==> src/rtl/mod_inv_if.sv <==
// mod_inv_if: the request/response bundle for the modular inverter.
//   start  master->slave  request pulse, sampled only while the block is idle
//   a      master->slave  operand to invert, sampled with start
//   p      master->slave  modulus, sampled with start
//   busy   slave->master  high while iterating
//   done   slave->master  one-cycle completion pulse
//   c      slave->master  result a^-1 mod p, valid from done until the next accepted start
//   err    slave->master  no inverse / invalid operands, same lifetime as c
interface mod_inv_if #(
    parameter int LEN = 8
);
    logic           start;
    logic [LEN-1:0] a;
    logic [LEN-1:0] p;
    logic           busy;
    logic           done;
    logic [LEN-1:0] c;
    logic           err;

    modport master (output start, a, p, input  busy, done, c, err);
    modport slave  (input  start, a, p, output busy, done, c, err);
endinterface

==> src/rtl/mod_inv.sv <==
// mod_inv: modular inverse c = a^-1 mod p by the binary extended Euclidean
// algorithm, one reduction step per clock.
//   clk  rising-edge clock
//   rst  synchronous active-high reset; aborts any calculation without a done pulse
//   bus  mod_inv_if.slave: start/a/p in, busy/done/c/err out
// Invariants while iterating: x1*a == u (mod p), x2*a == v (mod p), x1,x2 in [0,p-1].
module mod_inv #(
    parameter int LEN = 8
) (
    input  logic      clk,
    input  logic      rst,
    mod_inv_if.slave  bus
);
    typedef enum logic [1:0] {IDLE, CALC, DONE} state_t;

    state_t         state, state_n;
    logic [LEN-1:0] u, u_n, v, v_n;
    logic [LEN-1:0] x1, x1_n, x2, x2_n;
    logic [LEN-1:0] p_r, p_n;
    logic           bad, bad_n;
    logic [LEN-1:0] c_r, c_n;
    logic           err_r, err_n;

    // x/2 mod p for odd p: odd x becomes (x+p)/2, summed one bit wider so the
    // carry survives when p is close to 2^LEN-1.
    function automatic logic [LEN-1:0] halve(input logic [LEN-1:0] x, input logic [LEN-1:0] m);
        logic [LEN:0] s;
        s = x[0] ? ({1'b0, x} + {1'b0, m}) : {1'b0, x};
        return LEN'(s >> 1);
    endfunction

    // (x-y) mod m for x,y in [0,m-1]. When x<y, m-y is positive and
    // x+(m-y) < m, so the sum never exceeds LEN bits.
    function automatic logic [LEN-1:0] sub_mod(input logic [LEN-1:0] x, input logic [LEN-1:0] y,
                                               input logic [LEN-1:0] m);
        return (x >= y) ? (x - y) : (x + (m - y));
    endfunction

    always_ff @(posedge clk) begin
        if (rst) begin
            state <= IDLE;
            u     <= '0;
            v     <= '0;
            x1    <= '0;
            x2    <= '0;
            p_r   <= '0;
            bad   <= 1'b0;
            c_r   <= '0;
            err_r <= 1'b0;
        end else begin
            state <= state_n;
            u     <= u_n;
            v     <= v_n;
            x1    <= x1_n;
            x2    <= x2_n;
            p_r   <= p_n;
            bad   <= bad_n;
            c_r   <= c_n;
            err_r <= err_n;
        end
    end

    always_comb begin
        state_n = state;
        u_n     = u;
        v_n     = v;
        x1_n    = x1;
        x2_n    = x2;
        p_n     = p_r;
        bad_n   = bad;
        c_n     = c_r;
        err_n   = err_r;
        unique case (state)
            IDLE: begin
                if (bus.start) begin
                    state_n = CALC;
                    u_n     = bus.a;
                    v_n     = bus.p;
                    x1_n    = LEN'(1);
                    x2_n    = '0;
                    p_n     = bus.p;
                    // Operand check is latched here and acted on in the first
                    // CALC cycle, so bad requests cost exactly one CALC cycle.
                    bad_n   = (bus.a == '0) || (bus.a >= bus.p) || !bus.p[0] || (bus.p < LEN'(3));
                end
            end
            CALC: begin
                if (bad) begin
                    state_n = DONE;
                    c_n     = '0;
                    err_n   = 1'b1;
                end else if (u == LEN'(1) || v == LEN'(1)) begin
                    state_n = DONE;
                    c_n     = (u == LEN'(1)) ? x1 : x2;
                    err_n   = 1'b0;
                end else if (u == '0 || v == '0) begin
                    // gcd(a,p) > 1: no inverse exists
                    state_n = DONE;
                    c_n     = '0;
                    err_n   = 1'b1;
                end else if (!u[0]) begin
                    u_n  = u >> 1;
                    x1_n = halve(x1, p_r);
                end else if (!v[0]) begin
                    v_n  = v >> 1;
                    x2_n = halve(x2, p_r);
                end else if (u >= v) begin
                    u_n  = u - v;
                    x1_n = sub_mod(x1, x2, p_r);
                end else begin
                    v_n  = v - u;
                    x2_n = sub_mod(x2, x1, p_r);
                end
            end
            DONE:    state_n = IDLE;
            default: state_n = IDLE;
        endcase
    end

    assign bus.busy = (state == CALC);
    assign bus.done = (state == DONE);
    assign bus.c    = c_r;
    assign bus.err  = err_r;
endmodule

==> src/flat_wrapper.sv <==
// flat-port wrapper written by rule: the top's interface ports become plain ports
module mod_inv_flat 
#(
    parameter int LEN = 8
)
  (clk, rst, bus_start, bus_a, bus_p, bus_busy, bus_done, bus_c, bus_err);
  mod_inv_if #(.LEN(LEN)) bus_i ();
  input  logic clk;
  input  logic rst;
  input wire logic [$bits(bus_i.start)-1:0] bus_start;
  input wire logic [$bits(bus_i.a)-1:0] bus_a;
  input wire logic [$bits(bus_i.p)-1:0] bus_p;
  output wire logic [$bits(bus_i.busy)-1:0] bus_busy;
  output wire logic [$bits(bus_i.done)-1:0] bus_done;
  output wire logic [$bits(bus_i.c)-1:0] bus_c;
  output wire logic [$bits(bus_i.err)-1:0] bus_err;
  assign bus_i.start = bus_start;
  assign bus_i.a = bus_a;
  assign bus_i.p = bus_p;
  assign bus_busy = bus_i.busy;
  assign bus_done = bus_i.done;
  assign bus_c = bus_i.c;
  assign bus_err = bus_i.err;
  mod_inv #(.LEN(LEN)) u_core (.clk(clk), .rst(rst), .bus(bus_i));
endmodule
==> config.mk <==
export PLATFORM = asap7
export DESIGN_NAME = mod_inv_flat
export DESIGN_NICKNAME = d
export VERILOG_FILES = /design/src/rtl/mod_inv_if.sv /design/src/rtl/mod_inv.sv /design/src/flat_wrapper.sv
export SDC_FILE = /design/constraint.sdc
export NUM_CORES = 1
export LEC_CHECK = 0
export ABC_AREA = 1
export ABC_CLOCK_PERIOD_IN_PS = 500
export BUFFER_PORTS_ARGS = -buffer_cell BUFx4_ASAP7_75t_R
export CORE_MARGIN = 1
export CORE_UTILIZATION = 63
export CORNER = BC
export CTS_CLUSTER_SIZE = 12
export DETAILED_ROUTE_END_ITERATION = 10
export GPL_TIMING_DRIVEN = 0
export PLACE_DENSITY_LB_ADDON = 0.1
export SETUP_SLACK_MARGIN = 15.0
export SYNTH_ARGS = -nofsm -noshare
export SYNTH_HDL_FRONTEND = slang
export SYNTH_SLANG_ARGS = --single-unit
==> constraint.sdc <==
# times in ps, capacitances in fF
create_clock -name clk -period 500 [get_ports clk]
set_clock_uncertainty 5 [all_clocks]
set_input_delay 100 -clock clk [delete_from_list [all_inputs] [get_ports clk]]
set_output_delay 100 -clock clk [all_outputs]
set_load 0.5 [all_outputs]
==> out/results.ini, run 1 <==
[global_route]
grt.total_usage_pct=13.3
grt_pass1_wl_um=3300
grt_remaining_overflow=0
grt_max_degree=19
grt_pass1_vias=6500

[clock_tree]
clock-sinks=52
cts_tree=done
cts_setup_buffers=0
htree_levels=2
ctsResizeCount=0
cts-buffers-inserted=5
holdBufCountCts=0
clock_latency_ps=47
clkTransAtPathRegs_ps=26
cts-root-buf=BUFx4
clock_path_buffers=2

[sta]
fmax_mhz=2420
fin_crit_sh_pct=82.7
hold_viol=0
worstMarginPinSlew_ps=145
finalMaxSlewViolations=0
max-slew-margin-rel_pct=54.7
layout_min_cycle_time_ps=413
setup_viol=0
fin_hold_ws_ps=38.1
rsz0062_at_grt=no
setup_tns_ps=0

[placed_design]
routabilityCongestion=0.639
io_buffer_count=28
hpwl_um=1780
placed_area_um2=98.3

[logic_synthesis]
syn_inst=814
synth_ff_type=DFFHQNx1
yosysTopAreaCell=DFFHQNx1
syn_area_um2=92.8
yosysSeqAreaShare_pct=16.3
yosys_warnings=1
netlist_top_cells_count=INVx1, NOR2x1, NAND2x1
synth_most_common_cell=INVx1
synth_top_area_share_pct=16.3
post_synth.cell_area_avg_um2=0.114
synth_fp_nets=857
synthTopCellsByArea=DFFHQNx1, AOI21x1, XOR2x2
async_flop_share_pct=0
ys_ff_latch=52
synth_cell_types=39

[setup_path]
rr_worst_depth=12
crit_fanout=6
worstPathCellList=INVx1 > FAx1 > INVx1 > FAx1 > FAx1 > INVx1 > AO21x1 > XOR2x2 > NAND2x1 > AOI21x1 > NAND2x2 > AOI21x1
reg2reg_to=u_core.x1[5]
cp-start-kind=flop
cp_top_family=adder cells
cp.arrival_ps=447
required_ps=533
cp_slowest_cell=FAx1
r2r_slack_ps=87
critical_path_class=flop to flop
slowest_delay_ps=91
cp_num_buf_inv=3
end_kind=flop
worst-path-stages=12
reg2reg_from=u_core.x2[1]

[route]
postRouteAntennaNets=0
wl_per_cell_um=2.26
drt_iter0_drc=74
vias=6963
drtPass1Iterations=3
drc_errors=0
via_per_inst=7.42
wl_um=2120

[worst_hold_path]
min_path_type=flop to flop
holdPathEnd=u_core.bus.err
min_path_cells=1
hp-start=u_core.bus.err

[layout]
final_cell_area_um2=99.7
antennaDiodeCount=0
n_fill_cell=772
nNetsFinal=892
regArea_um2=15.2
areaGrowthSynthToFinish_pct=7.35
multiInputGateArea_um2=68.3
drive_above_1_share_pct=34.0

[die]
ioPinCount=30
start_util_pct=64.6
die_h_um=14.1
dieArea_um2=200
die_x_um=14.1
core_area_um2=144
core.rowCount=44

[run]
drv_cap=0

[pwr]
ir_drop_mv=4.03
power.density_nw_per_um2=15300
leakage_nw=67.3

[status]
status=complete, no violations

## worst register-to-register path, stage delays in order, from the launching register on
cell and delay, ps:
DFFHQNx1 61, INVx1 42, FAx1 92, INVx1 26, FAx1 43, FAx1 41, INVx1 16, AO21x1 19
XOR2x2 25, NAND2x1 9, AOI21x1 13, NAND2x2 7, AOI21x1 8
## power breakdown
| group | switching [mW] | internal [mW] |
|---|---|---|
| Sequential | 0.0343 | 0.195 |
| Combinational | 0.652 | 0.521 |
| Clock | 0.0622 | 0.0552 |
## metrics by stage
stage	power (mW)	util (%)	std cells	setup slack [ps]
6_report	1.52	69.4	938	86.6
5_1_grt	1.57	69.4	938	77.4
4_1_cts	1.52	69.4	938	92.5
3_5_place_dp	1.40	68.4	930	94.6
3_3_place_gp	1.39	68.4	930	97.7
2_1_floorplan	1.28	-	814	133
## layout by cell type, fill, tap and decap left out, drive strengths merged
master	n
INV	125
NOR2	84
NAND2	79
BUF	73
AOI21	67
AO21	64
OA21	57
OAI21	52
DFFHQN	52
XOR2	44
AND2	37
FA	24
XNOR2	24
AOI22	14
AND3	12
NAND3	10
MAJ	6
OA211	6
AO22	4
AND4	3
OAI22	3
OA22	2
NOR3	1
OR3	1
OR4	1
OR5	1
AOI221	1
AOI211	1
OR2	1
CKINVDC	1
## worst max-delay path by stage
stage            startpoint           end  slack, ps
2_1_floorplan  u_core.x2[1]  u_core.x1[5]        133
3_3_place_gp   u_core.x2[1]  u_core.x1[5]         98
3_5_place_dp   u_core.x2[1]  u_core.x1[5]         95
4_1_cts        u_core.x2[1]  u_core.x1[5]         93
5_1_grt        u_core.x2[1]  u_core.x1[5]         77
6_report       u_core.x2[1]  u_core.x1[5]         87
## state kept, by name, summed over array words and instances (netlist names)
signal,count
u_core.bus.c,8
u_core.p_r,8
u_core.u,8
u_core.v,8
u_core.x1,8
u_core.x2,8
u_core.state,2
u_core.bad,1
u_core.bus.err,1
## layout make-up
class                      instances  share of cell area (%)
buffer                            39                    3.55
clock buffer                       6                   0.951
clock inverter                     2                   0.453
inverter                         124                    5.88
multi-input combinational        599                    68.5
sequential                        52                    15.2
tap                               88                    2.57
timing repair buffer              28                    2.87
## per-layer routing
metal	wire length [µm]	track usage [%]
M7	0	0
M6	0	0
M5	69	3.34
M4	192	2.26
M3	1140	30.3
M2	711	27.9
## kinds of logic after synthesis
family | share of synthesized area (%)
fa+ha+maj | 6.12
compound gates | 32.0
simple gates | 23.7
buf+inv | 10.1
xor+xnor | 11.8
flops | 16.3
Note: power is estimated with default switching activity, not from simulation.
==> run 2, diff against run 1 <==
--- a/config.mk
+++ b/config.mk
@@ -6,7 +6,7 @@
 export NUM_CORES = 1
 export LEC_CHECK = 0
 export ABC_AREA = 1
-export ABC_CLOCK_PERIOD_IN_PS = 500
+export ABC_CLOCK_PERIOD_IN_PS = 390
 export BUFFER_PORTS_ARGS = -buffer_cell BUFx4_ASAP7_75t_R
 export CORE_MARGIN = 1
 export CORE_UTILIZATION = 63
==> constraint.sdc (replaced) <==
# times in ps, capacitances in fF
create_clock -name clk -period 390 [get_ports clk]
set_clock_uncertainty 5 [all_clocks]
set_input_delay 78 -clock clk [delete_from_list [all_inputs] [get_ports clk]]
set_output_delay 78 -clock clk [all_outputs]
set_load 0.5 [all_outputs]
==> run 2 against run 1 <==
Effect of this change:
- sequential power rose by 28%
- global-route usage barely moved
- register-to-register slack got worse by 59 ps
- combinational power rose by 29%
- first-iteration DRC count fell by 9.5%
- worst setup slack got worse by 59 ps
- largest cell class unchanged
==> out/results.ini, run 2 (synthesized netlist as in run 1, its figures left out) <==
[die]
core.rowCount=44  ; unchanged
ioPinCount=30  ; unchanged
die_x_um=14.1  ; unchanged
start_util_pct=64.6  ; unchanged
die_h_um=14.1  ; unchanged
dieArea_um2=200  ; unchanged
core_area_um2=144  ; unchanged

[placed_design]
io_buffer_count=28  ; unchanged
hpwl_um=1780  ; unchanged
placed_area_um2=98.3  ; unchanged
routabilityCongestion=0.639  ; unchanged

[clock_tree]
cts_tree=done  ; unchanged
cts-root-buf=BUFx4  ; unchanged
clkTransAtPathRegs_ps=26  ; about the same
clock-sinks=52  ; unchanged
htree_levels=2  ; unchanged
cts-buffers-inserted=5  ; unchanged
holdBufCountCts=0  ; unchanged
clock_latency_ps=48  ; was 47 ps
clock_path_buffers=2  ; unchanged

[sta]
finalMaxSlewViolations=0  ; unchanged
hold_viol=0  ; unchanged
max-slew-margin-rel_pct=60.2  ; was 54.7%
setup_tns_ps=0  ; unchanged
rsz0062_at_grt=no  ; unchanged
fmax_mhz=2760  ; was 2420 MHz
fin_crit_sh_pct=93.0  ; was 82.7%
setup_viol=0  ; unchanged
worstMarginPinSlew_ps=127  ; was 145 ps
layout_min_cycle_time_ps=363  ; was 413 ps

[status]
status=complete, no violations  ; unchanged

[pwr]
leakage_nw=67.7  ; was 67.3 nW
ir_drop_mv=5.18  ; was 4.03 mV
p_total_mw=1.96  ; was 1.52 mW
power.density_nw_per_um2=19600  ; was 15,300 nW/µm²

[setup_path]
crit_fanout=7  ; was 6
slowest_delay_ps=100  ; was 91 ps
critical_path_class=flop to flop  ; unchanged
end_kind=flop  ; unchanged
critical_path.endpoint=u_core.x1[7]  ; was u_core.x1[5]
required_ps=423  ; was 533 ps
critPathLaunch=u_core.x2[6]  ; was u_core.x2[1]
rr_worst_depth=11  ; was 12
cp_top_family=adder cells  ; unchanged
crit_top_cell=OAI21x1
worst-path-stages=11  ; was 12
r2r_slack_ps=27  ; was 87 ps
cp_slowest_cell=FAx1  ; unchanged
cp.arrival_ps=396  ; was 447 ps
cp_num_buf_inv=1  ; was 3
reg2reg_from=u_core.x2[6]  ; was u_core.x2[1]
worstPathCellList=INVx1 > FAx1 > XNOR2x2 > NOR2x1 > NAND2x1 > OAI21x1 > XOR2x2 > OAI21x1 > OAI21x1 > NAND2x2 > AOI21x1  ; was INVx1 > FAx1 > INVx1 > FAx1 > FAx1 > INVx1 > AO21x1 > XOR2x2 > NAND2x1 > AOI21x1 > NAND2x2 > AOI21x1
reg2reg_to=u_core.x1[7]  ; was u_core.x1[5]
cp-start-kind=flop  ; unchanged

[route]
drc_errors=0  ; unchanged
drtPass1Iterations=4  ; was 3
drt-m2-wl_um=711  ; unchanged
wl_per_cell_um=2.25  ; was 2.26 µm
drt_iter0_drc=67  ; was 74
route.m4.wl_um=199  ; was 192 µm
postRouteAntennaNets=0  ; unchanged
wl_um=2120  ; about the same
wl_m3_um=1140  ; about the same
via_per_inst=7.33  ; was 7.42
vias=6915  ; was 6,963

[global_route]
grt_pass1_wl_um=3310  ; was 3300 µm
grt_pass1_vias=6496  ; was 6,500
grt_use_m2_pct=28.0  ; was 27.9%
grt_remaining_overflow=0  ; unchanged
grt_max_degree=19  ; unchanged
grtUsagem4_pct=2.26  ; unchanged
top_usage_layer=M3  ; unchanged
grt.total_usage_pct=13.3  ; about the same
grtUsagem3_pct=30.4  ; was 30.3%

[worst_hold_path]
min_path_type=flop to flop  ; unchanged
min_path_cells=1  ; unchanged

[layout]
mostFrequentLayoutCells=INVx1, NOR2x1, NAND2x1  ; unchanged
antennaDiodeCount=0  ; unchanged
final_cell_area_um2=100  ; was 99.7 µm²
post-route-util_pct=69.7  ; was 69.4%
areaGrowthSynthToFinish_pct=7.84  ; was 7.35%
nNetsFinal=897  ; was 892
drive_above_1_share_pct=34.5  ; was 34.0%
final_common_cell=INVx1  ; unchanged

[run]
drv_cap=0  ; unchanged

## run 2: timing repair
action	4_1_cts	5_1_grt
resized for setup	0	1
setup buffers	3	2
pin swaps	2	2
hold endpoints to repair	0	0
setup endpoints to repair	5	3
## run 2: layout make-up
class                      count  area (µm²)
inverter                     124        5.88
buffer                        39        3.54
fill                         760        43.6
tap                           88        2.57
sequential                    52        15.2
timing repair buffer          33        3.30
clock inverter                 2       0.452
clock buffer                   6       0.948
multi-input combinational    599        68.3
## run 2: worst min path at each step
| stage | start | to |
|---|---|---|
| 5_1_grt | u_core.bus.err | u_core.bus.err |
| 2_1_floorplan | u_core.bus.err | u_core.bus.err |
| 3_5_place_dp | u_core.bus.err | u_core.bus.err |
| 3_3_place_gp | u_core.bus.err | u_core.bus.err |
| 4_1_cts | u_core.bus.err | u_core.bus.err |
| 6_report | u_core.bus.err | u_core.bus.err |
## run 2: stage by stage
stage                     cells  hold WS [ps]  worst slack [ps]
after detailed placement    930          36.7             -15.4
after global placement      930          35.6             -12.3
after floorplan             814          34.2              23.3
after CTS                   941          38.1              24.1
final                       943          38.4              27.4
after global routing        943          40.8              17.7
## run 2: routing by layer
metal,vias to the layer above,share of wire (%)
M2,3793,33
M1,2647,-
M5,0,3.3
M6,0,0
M3,422,54
M4,53,9.4
M7,-,0
## run 2: report_power, final
group / total (mW) / leakage, nW / switching, mW / internal, mW
Clock: 0.151 / 1.03 / 0.0800 / 0.0707
Sequential: 0.294 / 8.45 / 0.0440 / 0.250
Combinational: 1.51 / 58.2 / 0.837 / 0.675
==> run 3, diff against run 2 <==
--- a/config.mk
+++ b/config.mk
@@ -8,6 +8,7 @@
 export ABC_AREA = 1
 export ABC_CLOCK_PERIOD_IN_PS = 390
 export BUFFER_PORTS_ARGS = -buffer_cell BUFx4_ASAP7_75t_R
+export CORE_ASPECT_RATIO = 2
 export CORE_MARGIN = 1
 export CORE_UTILIZATION = 63
 export CORNER = BC
==> run 3 against run 2 <==
Effect of this change:
- final area is 0.71% higher
- combinational power hardly changed
- flip-flop and latch count unchanged
- total power rose by 0.66%
- non-clock buffer count decreased by 1
- core utilization fell by 0.19 points
- critical endpoint unchanged
==> out/results.ini, run 3 (synthesized netlist as in run 1, its figures left out) <==
[clock_tree]
cts-root-buf=BUFx4  ; unchanged
clkTransAtPathRegs_ps=27  ; was 26 ps
clock_path_buffers=2  ; unchanged
cts-buffers-inserted=5  ; unchanged
cts_tree=done  ; unchanged
clock-sinks=52  ; unchanged
htree_levels=2  ; unchanged
holdBufCountCts=0  ; unchanged
clock_latency_ps=48  ; about the same

[route]
vias=6947  ; was 6,915
wl_um=2360  ; was 2120 µm
wl_per_cell_um=2.41  ; was 2.25 µm
drt_iter0_drc=54  ; was 67
via_per_inst=7.09  ; was 7.33
drtPass1Iterations=4  ; unchanged
drc_errors=0  ; unchanged
postRouteAntennaNets=0  ; unchanged

[status]
status=complete, no violations  ; unchanged

[pwr]
internal_power_uw=994  ; was 996 µW
p_sw_uw=976  ; was 961 µW
ir_drop_mv=5.80  ; was 5.18 mV
power.density_nw_per_um2=19500  ; was 19,600 nW/µm²
pwr-share-comb_pct=77.8  ; was 77.3%
swShare_pct=49.5  ; was 49.1%
seqPwrFrac_pct=14.9  ; was 15.0%
clkPwrFrac_pct=7.3  ; was 7.7%
leakage_nw=67.5  ; was 67.7 nW

[worst_hold_path]
min_path_type=flop to flop  ; unchanged

[layout]
mostFrequentLayoutCells=INVx1, NOR2x1, NAND2x1  ; unchanged
final_common_cell=INVx1  ; unchanged
areaGrowthSynthToFinish_pct=8.61  ; was 7.84%
antennaDiodeCount=0  ; unchanged
nNetsFinal=896  ; was 897
drive_above_1_share_pct=34.5  ; about the same

[setup_path]
slowest_delay_ps=99  ; was 100 ps
crit_top_cell=OAI21x1  ; unchanged
cp_top_family=adder cells  ; unchanged
cp-start-kind=flop  ; unchanged
cp.arrival_ps=397  ; was 396 ps
required_ps=422  ; was 423 ps
crit_fanout=7  ; unchanged
cp_slowest_cell=FAx1  ; unchanged
critical_path_class=flop to flop  ; unchanged
cp_num_buf_inv=1  ; unchanged
worstPathCellList=INVx1 > FAx1 > XNOR2x2 > NOR2x1 > NAND2x1 > OAI21x1 > XOR2x2 > OAI21x1 > OAI21x1 > NAND2x2 > AOI21x1  ; unchanged
end_kind=flop  ; unchanged
r2r_slack_ps=24  ; was 27 ps

[placed_design]
routabilityCongestion=0.606  ; was 0.639
dp_slack_ps=-14.9  ; was -15.4 ps
hpwl_um=2030  ; was 1780 µm
io_buffer_count=28  ; unchanged

[die]
dieArea_um2=203  ; was 200 µm²
die_h_um=19.2  ; was 14.1 µm
ioPinCount=30  ; unchanged
die_x_um=10.6  ; was 14.1 µm
core.rowCount=63  ; was 44
core_area_um2=145  ; was 144 µm²
start_util_pct=64.0  ; was 64.6%

[global_route]
grt_pass1_wl_um=3550  ; was 3310 µm
grt_max_degree=17  ; was 19
grt.total_usage_pct=14.4  ; was 13.3%
grt_pass1_vias=7047  ; was 6,496
grt_remaining_overflow=0  ; unchanged

[sta]
worstMarginPinSlew_ps=124  ; was 127 ps
layout_min_cycle_time_ps=366  ; was 363 ps
setup_viol=0  ; unchanged
max-slew-margin-rel_pct=61.3  ; was 60.2%
setup_slack_ps=24.3  ; was 27.4 ps
hold_viol=0  ; unchanged
finalMaxSlewViolations=0  ; unchanged
fmax_mhz=2730  ; was 2760 MHz
fin_crit_sh_pct=93.8  ; was 93.0%
fin_hold_ws_ps=37.2  ; was 38.4 ps
rsz0062_at_grt=no  ; unchanged

[run]
drv_cap=0  ; unchanged

run 3: cell types whose count changed in the layout (fill, tap and decap cells not counted):
cell	change
BUFx12	+2
BUFx24	-1
BUFx3	-1
CKINVDCx6p67	-1
DFFHQNx1	-1
DFFHQNx2	+1
run 3: final timing paths:
| kind | start | cells after the start | end |
|---|---|---|---|
| max | u_core.x2[6] | 11 | u_core.x1[7] |
| min | u_core.bus.err | 1 | u_core.bus.err |
| max reg2reg | u_core.x2[6] | 11 | u_core.x1[7] |
| min reg2reg | u_core.bus.err | 1 | u_core.bus.err |
run 3: layout make-up:
class	instances	area [µm²]
plain buffers	39	3.54
clock buffers	7	0.977
clock inverters	1	0.102
fillers	866	44.3
inverters	124	5.88
multi-input cells	599	68.3
flip-flops and latches	52	15.2
well taps	126	3.67
repair buffers	32	3.21
run 3: repair_timing:
action | 4_1_cts | 5_1_grt
pin swaps | 2 | 0
setup endpoints to repair | 4 | 1
setup buffers | 4 | 0
resized for setup | 1 | 1
run 3: power groups by stage:
stage	logic [mW]	registers [mW]	clock network, mW
after floorplan	1.35	0.296	0
after global placement	1.50	0.301	0
after detailed placement	1.52	0.302	0
after CTS	1.53	0.294	0.141
after global routing	1.58	0.297	0.147
final	1.53	0.294	0.143
run 3: metrics by stage:
step	total power, mW	cells	utilization, %	TNS, ps	instance area, µm²
detailed placement	1.82	968	68.5	-17.3	99.4
global placement	1.80	968	68.5	-8.67	99.4
CTS	1.96	980	69.5	0	101
global route	2.02	980	69.5	0	101
floorplan	1.64	814	-	0	92.8
finish	1.97	980	69.5	0	101
run 3: worst reg2reg max path, delay by kind of cell (launching register included):
family	cells	stage delay, ps
adders and majority gates	1	100
AOI/OAI and AO/OA	4	45
and+or+nand+nor	3	35
buffers and inverters	1	37
xor gates and xnor gates	2	74
DFF	1	61
run 3: layer usage:
layer | vias to the layer above | wire length (µm) | global-route usage, %
M7 | - | 0 | 0
M6 | 0 | 0 | 0
M5 | 0 | 177 | 7.58
M4 | 84 | 123 | 2.05
M3 | 361 | 1470 | 38.3
M2 | 3858 | 588 | 20.5
M1 | 2644 | - | -
